`config.mk`:
```
export PLATFORM = asap7
export DESIGN_NAME = hazard_pipe
export DESIGN_NICKNAME = d
export VERILOG_FILES = /design/src/rtl/hazard_pkg.sv /design/src/rtl/hazard_pipe_stage.sv /design/src/rtl/hazard_pipe.sv
export SDC_FILE = /design/constraint.sdc
export NUM_CORES = 1
export LEC_CHECK = 0
export ABC_AREA = 1
export BUFFER_PORTS_ARGS = -buffer_cell BUFx3_ASAP7_75t_R
export CAP_MARGIN = 20
export CORE_MARGIN = 2.5
export CORE_UTILIZATION = 50
export CORNER = TC
export DETAILED_ROUTE_END_ITERATION = 10
export GPL_ROUTABILITY_DRIVEN = 0
export PLACE_DENSITY_LB_ADDON = 0.15
export SYNTH_ARGS = -nofsm -noshare
export SYNTH_HDL_FRONTEND = slang
export SYNTH_HIERARCHICAL = 1
export SYNTH_MINIMUM_KEEP_SIZE = 0
export SYNTH_SLANG_ARGS = --single-unit
```
`constraint.sdc`:
```
# times in ps, capacitances in fF
create_clock -name clk -period 125 [get_ports clk]
set_input_delay 12.5 -clock clk [delete_from_list [all_inputs] [get_ports clk]]
set_output_delay 12.5 -clock clk [all_outputs]
set_load 0.5 [all_outputs]
```
`src/rtl/hazard_pkg.sv`:
```
// Shared constants and helpers for the hazard-tracking pipeline.
package hazard_pkg;

  localparam int DEFAULT_REG_AW = 5;
  localparam int REG_X0 = 0;

  function automatic int clog2(input int n);
    int r;
    r = 0;
    while ((1 << r) < n) begin
      r = r + 1;
    end
    return r;
  endfunction

endpackage

```
`src/rtl/hazard_pipe_stage.sv`:
```
// One pipeline stage holding {valid, rd, data}; stall holds the entry,
// flush clears its valid bit in place while stalled.
module hazard_pipe_stage
  import hazard_pkg::*;
#(
  parameter int WIDTH  = 32,
  parameter int REG_AW = DEFAULT_REG_AW
) (
  input  logic              clk,
  input  logic              rst_n,
  input  logic              stall,
  input  logic              flush,
  input  logic              load_valid,
  input  logic [REG_AW-1:0] load_rd,
  input  logic [WIDTH-1:0]  load_data,
  output logic              valid,
  output logic [REG_AW-1:0] rd,
  output logic [WIDTH-1:0]  data
);

  // When not stalled, any flush of this stage's old content is folded into
  // load_valid by the stage downstream of it, so flush only matters here
  // while the entry is held.
  always_ff @(posedge clk or negedge rst_n) begin
    if (!rst_n) begin
      valid <= 1'b0;
      rd    <= '0;
      data  <= '0;
    end else if (stall) begin
      valid <= valid & ~flush;
    end else begin
      valid <= load_valid;
      rd    <= load_rd;
      data  <= load_data;
    end
  end

endmodule

```
`src/rtl/hazard_pipe.sv`:
```
// DEPTH-stage rd/payload pipe with stall, per-stage flush and an optional
// forwarding lookup built when HAZARD_PIPE_FWD_EN is defined.
module hazard_pipe
  import hazard_pkg::*;
#(
  parameter int WIDTH  = 32,
  parameter int DEPTH  = 3,
  parameter int REG_AW = DEFAULT_REG_AW,
  localparam int SW    = (DEPTH > 1) ? clog2(DEPTH) : 1
) (
  input  logic              clk,
  input  logic              rst_n,
  input  logic              stall,
  input  logic [DEPTH-1:0]  flush,
  input  logic              in_valid,
  input  logic [REG_AW-1:0] in_rd,
  input  logic [WIDTH-1:0]  in_data,
  output logic [DEPTH-1:0]  stage_valid,
  output logic              out_valid,
  output logic [REG_AW-1:0] out_rd,
  output logic [WIDTH-1:0]  out_data
`ifdef HAZARD_PIPE_FWD_EN
  ,
  input  logic [REG_AW-1:0] q_rs,
  output logic              fwd_hit,
  output logic [WIDTH-1:0]  fwd_data,
  output logic [SW-1:0]     fwd_stage
`endif
);

  logic [DEPTH-1:0]  v;
  logic [REG_AW-1:0] rd_q   [DEPTH];
  logic [WIDTH-1:0]  data_q [DEPTH];

  for (genvar i = 0; i < DEPTH; i++) begin : g_stage
    logic              lv;
    logic [REG_AW-1:0] lrd;
    logic [WIDTH-1:0]  ld;

    if (i == 0) begin : g_head
      // x0 is never a hazard, so it enters the pipe already invalid
      assign lv  = in_valid & (in_rd != REG_AW'(REG_X0));
      assign lrd = in_rd;
      assign ld  = in_data;
    end else begin : g_body
      assign lv  = v[i-1] & ~flush[i-1];
      assign lrd = rd_q[i-1];
      assign ld  = data_q[i-1];
    end

    hazard_pipe_stage #(
      .WIDTH  (WIDTH),
      .REG_AW (REG_AW)
    ) u_stage (
      .clk        (clk),
      .rst_n      (rst_n),
      .stall      (stall),
      .flush      (flush[i]),
      .load_valid (lv),
      .load_rd    (lrd),
      .load_data  (ld),
      .valid      (v[i]),
      .rd         (rd_q[i]),
      .data       (data_q[i])
    );
  end

  assign stage_valid = v;
  assign out_valid   = v[DEPTH-1];
  assign out_rd      = rd_q[DEPTH-1];
  assign out_data    = data_q[DEPTH-1];

`ifdef HAZARD_PIPE_FWD_EN
  // Scan oldest to youngest so the youngest matching stage wins.
  always_comb begin
    fwd_hit   = 1'b0;
    fwd_data  = '0;
    fwd_stage = '0;
    for (int j = DEPTH - 1; j >= 0; j--) begin
      if (v[j] && (rd_q[j] == q_rs) && (q_rs != REG_AW'(REG_X0))) begin
        fwd_hit   = 1'b1;
        fwd_data  = data_q[j];
        fwd_stage = SW'(j);
      end
    end
  end
`else
  // Pure stall/flush pipeline: no lookup logic.
`endif

endmodule

```
Yosys cells after proc, flatten, opt, wreduce, memory -nomap -nowiden:

Index checks and enable logic that the tools add are counted.

* word-level logic and storage cells: 20
* RAM bits: 0
* output and inout bits: 41
* register bits after elaboration: 114
* bits in read-only memories: 0
* input bits: 44
* memories: 0
* bits in latches: 0

* reduce and logical (&&, ||, !) cells: 1
* multipliers: 0
* bitwise logic cells: 7
* equal/unequal tests: 0
* divide/modulo/power cells: 0
* order comparisons: 0
* mux-type cells: 3
* add/sub/neg operators: 0
* shifts and indexed selects: 0

Operators by type and width (count)
* $reduce_bool A5 Y1: 1
* $and A1 B1 Y1: 4
* $mux W1: 3
* $not A1 Y1: 3

Logic depth before layout (Yosys ltp):

Gate-level depths: netlist of run 1.

* depth after elaboration: 3
* gate-level depth with buffers: 5
* mapped depth without buffers: 5

Cells and area by module:

Netlist of run 1, hierarchy kept.

Modules (own cells, without submodules)
* hazard_pipe_stage: area an instance 25.282 sq um, seq. area each 14.405 sq um, instances 3, cells each 164
* hazard_pipe: area an instance 0.744 sq um, seq. area each 0.000 sq um, instances 1, cells each 9

Worst setup path after synthesis of run 1:

Ideal clock, no wire load.

* path kind: register -> register
* start point: reg g_stage[0].u_stage.valid
* end point: reg g_stage[1].u_stage.valid
* clock period less this slack: 133.1 ps
* setup time: 22.5 ps
* slack: -8.1 ps
* arrival time: 110.6 ps
* stages on the path, launching flop included: 6
* data required time: 102.5 ps
* buffers on the path: 0
* cell sequence: DFFASRHQNx1 INVx1 INVx1 NOR2x1 NAND2x1 OAI21x1

* longest elaborated chain between the ends: 2

Ends and longest elaborated chain
* start, declared: line hazard_pipe_stage.sv:16 `output logic valid,`
* start signal, assigned: line hazard_pipe_stage.sv:30 `valid <= valid & ~flush;`
* start signal, assigned: line hazard_pipe_stage.sv:32 `valid <= load_valid;`
* $and A1 B1 Y1: line hazard_pipe.sv:46 `assign lv = v[i-1] & ~flush[i-1];`
* named net g_stage[1].lv: line hazard_pipe.sv:36 `logic lv;`
* $mux W1: line hazard_pipe_stage.sv:29 `end else if (stall) begin`
* end signal, assigned: line hazard_pipe_stage.sv:30
* end signal, assigned: line hazard_pipe_stage.sv:32
* end, declared: line hazard_pipe_stage.sv:16

The timed path passes the listed nets, and every way through them passes these cells.
A chain may end at the register's enable or synchronous reset.

Worst setup path after layout of run 1:

* start point: reg g_stage[0].u_stage.valid
* end point: out stage_valid[0]

RTL lines
* end, declared: line hazard_pipe.sv:18 `output logic [DEPTH-1:0] stage_valid,`

No word-level cell between the ends.

==> results of run 1 <==
[routing by layer]
metal | share of wire | vias to the layer above
M1 | - | 2370
M2 | 0.34 | 3049
M3 | 0.53 | 213
M4 | 0.076 | 77
M5 | 0.056 | 0
M6 | 0 | 0
M7 | 0 | -
[stage by stage]
step	setup WS, ps	std cells
CTS	-79.2	1100
finish	-77.4	1106
global route	-86.3	1106
global placement	-22.5	856
floorplan	-8.15	612
detailed placement	-25.1	856
[registers in the layout (all words and copies together), names as in the netlist]
name	count
g_stage.u_stage/valid	3
g_stage.u_stage/data	96
g_stage.u_stage/rd	15
[final cells by class]
type                    count  area, um2
clock buffers              31       5.66
fillers                   698       30.0
inverters                 120       5.28
multi-input cells         236       24.1
flip-flops and latches    114       43.2
well taps                  90       2.62
tie cells                 114       4.99
repair buffers            401       33.7
[power by group through the flow]
stage          Clock (mW)  Combinational (mW)  Sequential, mW
3_5_place_dp            0               0.548            1.18
2_1_floorplan           0               0.287            1.18
5_1_grt              1.37               0.772            1.16
3_3_place_gp            0               0.542            1.17
4_1_cts              1.33               0.715            1.15
6_report             1.32               0.731            1.15
[cell usage after synthesis (all sizes together)]
library cell,instances,area (um2)
DFFASRHQN,114,43.2
OAI21,3,0.350
NOR2,114,9.97
INV,120,5.25
NAND2,6,0.525
TIEHI,3,0.131
AOI21,112,13.1
BUF,28,3.92
NOR3,1,0.160
[cells by family after synthesis]
kind of cell / after synthesis / synth area share
other cells: 3 / 0.00171
compound gates: 115 / 0.175
flops: 114 / 0.564
buf+inv: 148 / 0.120
simple gates: 121 / 0.139
[worst max path at each step]
stage | start | endpoint | slack (ps) | depth (start not counted)
after floorplan | g_stage[0].u_stage/valid$_DFF_PN0_ | g_stage[1].u_stage/valid$_DFF_PN0_ | -8 | 5
after global placement | stall | g_stage[2].u_stage/data[13]$_DFFE_PN0N_ | -22 | 4
after detailed placement | stall | g_stage[2].u_stage/data[13]$_DFFE_PN0N_ | -25 | 4
after CTS | g_stage[0].u_stage/valid$_DFF_PN0_ | stage_valid[0] | -79 | 3
after global routing | g_stage[0].u_stage/valid$_DFF_PN0_ | stage_valid[0] | -86 | 3
final | g_stage[0].u_stage/valid$_DFF_PN0_ | stage_valid[0] | -77 | 3
[what timing repair did]
item                                    4_1_cts  5_1_grt
endpoints found under the setup margin       64      104
pin swaps                                     1        3
resized for setup                             1        5
setup buffers                                38       14
hold buffers                                175        0
endpoints found under the hold margin       227        0
[worst min-delay path: stages]
cell and delay [ps]:
BUFx2 13, BUFx2 15, BUFx2 16, BUFx3 14
BUFx2 19, BUFx10 31
==> flow_summary.ini, run 1 <==
[clock_network]
clockRootBuffer = BUFx4
clk_pin_slew_ps = 13
clkSinkCount = 114
cts_buffer_depth = 2
cts_tree = done
htree_num_levels = 4
clk_latency_ps = 81
cts_inserted_buffers = 17

[power_and_ir_drop]
p_sw_frac = 0.255
p_seq_frac = 0.358
total_power_mw = 3.20
p_clk_frac = 0.413
power_density_mw_per_mm2 = 26800
power_frac_comb = 0.228
leakage_nw = 89.8
p_int_mw = 2.38
p_sw_uw = 816
ir_drop_mv = 9.95

[flow_run]
cap_violations = 0

[timing]
fin_worst_skew_ps = 4.04
tns_ps = -2620
finalCriticalPeriod_ps = 202
period_share = 1.62
whs_ps = 8.96
finalSetupViolCount = 61
tightest_slew_ps = 126
fin_ws_ps = -77.4
finalHoldViolations = 0
maxSlewViolCount = 0
rsz0062_at_grt = true
fmax_mhz = 4940
slew_headroom = 0.605

[floorplanning]
ioPinCount = 85
fp.dieArea_um2 = 302
row_count = 45
fp.dieH_um = 17.4
die_w_um = 17.4
initial_utilization = 0.512
fp.coreArea_um2 = 150

[final_layout]
diodes = 0
drive_above_1_share = 0.428
areaGrowthSynthToFinish_pct = 56.2
final_nets = 1048
fin_util = 0.800
final_cell_mix = BUFx3 (212), BUFx2 (178), INVx1 (118)
post-route-cell-area_um2 = 120
layout_commonest_cell = BUFx3

[yosys]
synth.yosys.warnings = 35
seq_area_frac_synth = 0.564
synth_cell_type_count = 13
ys_ff_latch = 114
syn-instance-count = 501
synth_area_um2 = 76.6
syn_avg_cell_area_um2 = 0.153

[status]
violations = negative setup slack
status = finished with violations

[critical_path]
critical_path.top_delay_family = flip-flops
required_ps = 113
critPathCaptureType = primary output
timing.rr.end = g_stage[0].u_stage/valid$_DFF_PN0_
cpMostUsedCell = BUFx3
worst_path_largest_cell_delay_ps = 56
worstRegToRegCells = 6
crit_path_max_fanout = 2
arrival_ps = 190
start_kind = flip-flop
crit_type = flip-flop to primary output
crit_buf_inv = 3
r2r-start = g_stage[0].u_stage/valid$_DFF_PN0_
crit_chain = INVx1 -> BUFx3 -> BUFx3
cpMaxStageDelayCell = DFFASRHQNx1
r2r_slack_ps = -35

[routing]
wl_per_cell_um = 1.41
m4_length_um = 118
antenna_left = 0
via_per_inst = 5.16
drt_pass1_iterations = 4
drcViolationCount = 0
routed_wl_um = 1560
drt_iter0_drc = 97
wl_m2_um = 532
wl_m3_um = 822
vias = 5709

[min_path]
hold_class = primary input to asynchronous set/reset pin

[grt]
grt_use_m2 = 0.128
grt_pass1_wl_um = 2630
grt_util_m3 = 0.141
grt_overflow = 0
grt_use_m4 = 0.0258
top_usage_layer = M3
grtUsageTotal = 0.0666
grt_max_degree = 70
grt_pass1_vias = 5660

[placed_design]
port_buffers = 84
place_hpwl_um = 954
placed_area_um2 = 97.0
No activity file was read; power rests on OpenSTA's default activity.
==> run 2, diff against run 1 <==
Settings changed: ABC_AREA 1 to not set.
==> run 2 against run 1 <==
The flow still finishes with violations (negative setup slack). Sequential cell count unchanged. Via count is 9.0% lower. Critical endpoint is now out_data[22]. Largest cell class unchanged. Synthesized area shrank 4.4%. Clock power is 4% lower. Global-route usage decreased by 0.52 points. Routed wire length shrank 7.9%. Highest routed layer unchanged. Setup slack improved by 0.51 ps. Utilization fell by 6.3 points.
==> flow_summary.ini, run 2 <==
[status]
status = finished with violations
violations = negative setup slack

[routing]
antenna_left = 0
m4_length_um = 108
routed_wl_um = 1440
wl_per_cell_um = 1.48
vias = 5194
drcViolationCount = 0
via_per_inst = 5.35
drt_iter0_drc = 159
wl_m3_um = 718
drt_pass1_iterations = 3
wl_m2_um = 550

[critical_path]
required_ps = 113
start_kind = flip-flop
cp.depth = 3
critPathCaptureType = primary output
cpMaxStageDelayCell = DFFASRHQNx1
arrival_ps = 189
crit_path_max_fanout = 2
crit_type = flip-flop to primary output
r2r_slack_ps = -22
crit_chain = INVx2 -> BUFx3 -> BUFx6f
worst_path_largest_cell_delay_ps = 61
cp-endpoint = out_data[22]
worstRegToRegCells = 4
critical_path.top_delay_family = flip-flops
r2r-start = g_stage[0].u_stage/valid$_DFF_PN0_
timing.rr.end = g_stage[1].u_stage/valid$_DFF_PN0_
crit_buf_inv = 3
crit_start = g_stage[2].u_stage/data[22]$_DFFE_PN0N_

[floorplanning]
fp.dieH_um = 17.1
fp.coreArea_um2 = 143
ioPinCount = 85
row_count = 44
initial_utilization = 0.512
die_w_um = 17.1
fp.dieArea_um2 = 292

[power_and_ir_drop]
power_density_mw_per_mm2 = 27300
p_sw_uw = 697
power_frac_comb = 0.212
ir_drop_mv = 10.8
p_sw_frac = 0.242
total_power_mw = 2.88
leakage_nw = 79.3
p_seq_frac = 0.347
p_int_mw = 2.18
p_clk_frac = 0.441

[clock_network]
cts_inserted_buffers = 17
clk_latency_ps = 82
clockRootBuffer = BUFx4
clk_pin_slew_ps = 13
htree_num_levels = 4
cts_tree = done
cts_buffer_depth = 2
clkSinkCount = 114

[timing]
tightest_slew_ps = 92.7
finalHoldViolations = 0
tns_ps = -2632
slew_headroom = 0.710
maxSlewViolCount = 0
fin_worst_skew_ps = 4.37
fmax_mhz = 4950
rsz0062_at_grt = true
finalSetupViolCount = 60
finalCriticalPeriod_ps = 202
fin_ws_ps = -76.9
period_share = 1.62

[grt]
grtUsageTotal = 0.0614
grt_overflow = 0
grt_pass1_wl_um = 2360
grt_max_degree = 35
grt_pass1_vias = 5073

[yosys]
postSynth.asyncResetShare = 1.00
synthAdderAreaFrac = 0
synth_common_cells = INVx1 (119), DFFASRHQNx1 (114), AND2x2 (113)
yosys.area_share.simple = 0.140
syn-instance-count = 496
synth_comb_area_leader = compound AO/OA/AOI/OAI gates
post_synth_xor_area_fraction = 0
synth_area_um2 = 73.2
synth_flop_cell = DFFASRHQNx1
synth_compound_area_frac = 0.150
syn_avg_cell_area_um2 = 0.148
synth.top_cell.area_share = 0.590
synth_cell_type_count = 14
synth_area_leaders = DFFASRHQNx1 (59%), AND2x2 (13%), AO21x2 (8.4%)
yosysTopAreaCell = DFFASRHQNx1
yosys.cell_count.top_type = INVx1
seq_area_frac_synth = 0.590
ys_ff_latch = 114
synth.yosys.warnings = 35

[final_layout]
reg_top3 = g_stage.u_stage/data (96), g_stage.u_stage/rd (15), g_stage.u_stage/valid (3)
layout_commonest_cell = BUFx2
top_register = g_stage.u_stage/data
diodes = 0
largest_reg_flops = 96
areaGrowthSynthToFinish_pct = 43.9
drive_above_1_share = 0.545
final_nets = 915
fillers = 777
final_cell_mix = BUFx2 (154), INVx1 (116), DFFASRHQNx1 (114), TIEHIx1 (114), AND2x2 (113)

[placed_design]
place_hpwl_um = 956
port_buffers = 84

[flow_run]
cap_violations = 0

[min_path]
hold_class = primary input to asynchronous set/reset pin
run 2: kinds of logic (layout without fill, tap and decap cells):
logic type,count (synthesis),count (layout)
buffers and inverters,147,423
other,3,114
AOI/OAI and AO/OA,115,115
and+or+nand+nor,117,117
DFF,114,114
run 2: area by class of cell:
type	count	area (um2)	area share
Timing Repair Buffer	270	22.6	0.214
Multi-Input combinational cell	232	21.2	0.201
Tie cell	114	4.99	0.0473
Inverter	122	5.42	0.0515
Tap cell	88	2.57	0.0243
Clock inverter	1	0.0729	0.000692
Sequential cell	114	43.2	0.410
Clock buffer	30	5.35	0.0508
run 2: how the worst min path moves through the flow:
stage | from | end | slack, ps | depth (start not counted)
3_3_place_gp | rst_n | g_stage[1].u_stage/data[12]$_DFFE_PN0N_ | 19 | 1
2_1_floorplan | rst_n | g_stage[0].u_stage/data[0]$_DFFE_PN0N_ | -9 | 0
3_5_place_dp | rst_n | g_stage[1].u_stage/data[12]$_DFFE_PN0N_ | 19 | 1
6_report | rst_n | g_stage[1].u_stage/data[12]$_DFFE_PN0N_ | 3 | 5
4_1_cts | in_data[26] | g_stage[0].u_stage/data[26]$_DFFE_PN0N_ | 0.2 | 5
5_1_grt | in_data[31] | g_stage[0].u_stage/data[31]$_DFFE_PN0N_ | 0.1 | 5
run 2: timing repair:
| action | in CTS | in global routing |
|---|---|---|
| gates resized for setup | 2 | 2 |
| setup endpoints to repair | 45 | 96 |
| setup buffers | 9 | 11 |
| endpoints found under the hold margin | 170 | 7 |
| hold buffers | 143 | 7 |
| pin swaps | 0 | 0 |
run 2: layer usage:
| metal | vias up | share of wire | GRT usage |
|---|---|---|---|
| M2 | 2787 | 0.38 | 0.125 |
| M3 | 230 | 0.50 | 0.124 |
| M6 | 0 | 0 | 0 |
| M4 | 73 | 0.075 | 0.0249 |
| M5 | 0 | 0.042 | 0.0249 |
| M1 | 2104 | - | - |
| M7 | - | 0 | 0 |
run 2: stage by stage:
stage          hold WS, ps  setup slack (ps)  instance area (um2)   util  std cells
5_1_grt              0.106             -87.0                  105  0.737        971
2_1_floorplan        -8.66            -0.262                 78.1      -        607
6_report              3.18             -76.9                  105  0.737        971
4_1_cts              0.208             -80.9                  104  0.728        957
3_3_place_gp          19.1             -13.6                 87.6  0.613        775
3_5_place_dp          18.6             -16.1                 87.6  0.613        775
run 2: power by group through the flow:
stage	clock network, mW	logic (mW)	registers, mW
after floorplan	0	0.348	1.01
after global placement	0	0.502	1.01
after detailed placement	0	0.506	1.02
after CTS	1.28	0.594	1.00
after global routing	1.32	0.647	1.01
final	1.27	0.610	1.00
run 2: tightest hold or removal path: stages:
cell,delay (ps)
BUFx2,13
BUFx2,16
BUFx2,16
BUFx3,15
BUFx2,43
==> run 3, diff against run 2 <==
Settings changed: CORE_UTILIZATION 50 to 30.
==> run 3 against run 2 <==
The run still ends with negative setup slack unresolved. Largest cell class unchanged. Cell area increased by 2.3%. Setup slack lost 0.33 ps. Clock-buffer cell count down 9.
==> flow_summary.ini, run 3 (synthesis gave the netlist of run 2 again) <==
[status]
violations = negative setup slack
status = finished with violations

[final_layout]
areaGrowthSynthToFinish_pct = 47.3
layout_commonest_cell = BUFx2
final_cell_mix = BUFx2 (164), INVx1 (119), DFFASRHQNx1 (114), TIEHIx1 (114), BUFx3 (113)
top_register = g_stage.u_stage/data
post-route-cell-area_um2 = 108
stdcell_count = 1023
reg_top3 = g_stage.u_stage/data (96), g_stage.u_stage/rd (15), g_stage.u_stage/valid (3)
final_nets = 940
largest_reg_flops = 96
diodes = 0
drive_above_1_share = 0.554

[clock_network]
clockRootBuffer = BUFx4
cts_inserted_buffers = 17
cts_buffer_depth = 2
clkSinkCount = 114
htree_num_levels = 4
clk_pin_slew_ps = 14
clk_latency_ps = 83
cts_tree = done

[critical_path]
critPathCaptureType = primary output
timing.rr.end = g_stage[1].u_stage/valid$_DFF_PN0_
r2r_slack_ps = -22
crit_start = g_stage[2].u_stage/data[6]$_DFFE_PN0N_
required_ps = 113
arrival_ps = 190
start_kind = flip-flop
worstRegToRegCells = 4
crit_type = flip-flop to primary output
cp-endpoint = out_data[6]
crit_path_max_fanout = 2
r2r-start = g_stage[1].u_stage/valid$_DFF_PN0_

[placed_design]
dp.cells = 820
placed_area_um2 = 89.8
place_ws_ps = -21.4
place_hpwl_um = 1100
port_buffers = 84

[routing]
drcViolationCount = 0
drt_pass1_iterations = 3
m4_length_um = 107
via_per_inst = 5.19
vias = 5307
drt_iter0_drc = 84
wl_m3_um = 782
routed_wl_um = 1620
wl_m2_um = 635
antenna_left = 0
wl_per_cell_um = 1.58

[grt]
grt_max_degree = 24
grt_pass1_vias = 5284
grt_overflow = 0
grt_pass1_wl_um = 2610
grtUsageTotal = 0.0473

[floorplanning]
ioPinCount = 85
fp.dieArea_um2 = 425
initial_utilization = 0.306
die_w_um = 20.6
fp.dieH_um = 20.6
fp.coreArea_um2 = 239
row_count = 57

[power_and_ir_drop]
total_power_mw = 2.83
ir_drop_mv = 8.10
power_density_mw_per_mm2 = 26200
leakage_nw = 81.3

[flow_run]
cap_violations = 0

[timing]
period_share = 1.62
maxSlewViolCount = 0
finalHoldViolations = 0
fmax_mhz = 4950
tightest_slew_ps = 120
fin_worst_skew_ps = 4.75
finalSetupViolCount = 59
slew_headroom = 0.626
fin_ws_ps = -77.2
rsz0062_at_grt = true
finalCriticalPeriod_ps = 202

[min_path]
hold_class = primary input to flip-flop
[run 3: changes by cell type in the layout (fill, tap and decap cells not counted), sizes merged]
cell / previous run / this run
BUF: 300 / 316
INV: 123 / 133
[run 3: stage by stage]
| step | setup TNS, ps | hold slack [ps] | utilization |
|---|---|---|---|
| global route | -3372 | 0.437 | 0.451 |
| global placement | -1643 | 23.5 | 0.375 |
| detailed placement | -1707 | 22.5 | 0.375 |
| CTS | -2913 | 0.254 | 0.446 |
| floorplan | -0.262 | -8.66 | - |
| finish | -2805 | 4.22 | 0.451 |
[run 3: area by class of cell]
cell class | instances | area [um2]
Timing Repair Buffer | 295 | 24.5
Clock inverter | 11 | 0.919
Tie cell | 114 | 4.99
Fill cell | 1303 | 131
Multi-Input combinational cell | 232 | 21.4
Inverter | 122 | 5.38
Tap cell | 114 | 3.32
Clock buffer | 21 | 4.05
Sequential cell | 114 | 43.2
[run 3: how the worst min path moves through the flow]
| stage | start | to | slack (ps) | cells past startpoint |
|---|---|---|---|---|
| finish | flush[0] | g_stage[1].u_stage/valid$_DFF_PN0_ | 4 | 6 |
| global placement | rst_n | g_stage[2].u_stage/data[23]$_DFFE_PN0N_ | 24 | 1 |
| detailed placement | rst_n | g_stage[2].u_stage/data[23]$_DFFE_PN0N_ | 22 | 1 |
| CTS | flush[0] | g_stage[1].u_stage/valid$_DFF_PN0_ | 0.3 | 6 |
| global route | flush[0] | g_stage[1].u_stage/valid$_DFF_PN0_ | 0.4 | 6 |
| floorplan | rst_n | g_stage[0].u_stage/data[0]$_DFFE_PN0N_ | -9 | 0 |
[run 3: critical path: stages (launching register included)]
cell         delay (ps)
DFFASRHQNx1          55
INVx1                16
BUFx3                19
BUFx3                15
[run 3: power breakdown]
group | total, mW | switching, mW | leakage [nW] | internal, mW
clock | 1.19 | 0.488 | 7.07 | 0.704
combinational | 0.636 | 0.257 | 55.1 | 0.379
sequential | 0.998 | 0.0318 | 19.1 | 0.966
[run 3: timing repair]
item	CTS	global route
hold buffers	160	3
resized for setup	2	6
endpoints found under the setup margin	44	103
setup buffers	11	12
pin swaps	1	0
hold endpoints to repair	155	3
[run 3: routing by layer]
layer | global-route usage | vias up | share of wire
M7 | 0 | - | 0
M1 | - | 2155 | -
M3 | 0.0945 | 161 | 0.48
M5 | 0.0220 | 2 | 0.056
M2 | 0.0973 | 2916 | 0.39
M4 | 0.0177 | 73 | 0.066
M6 | 0 | 0 | 0
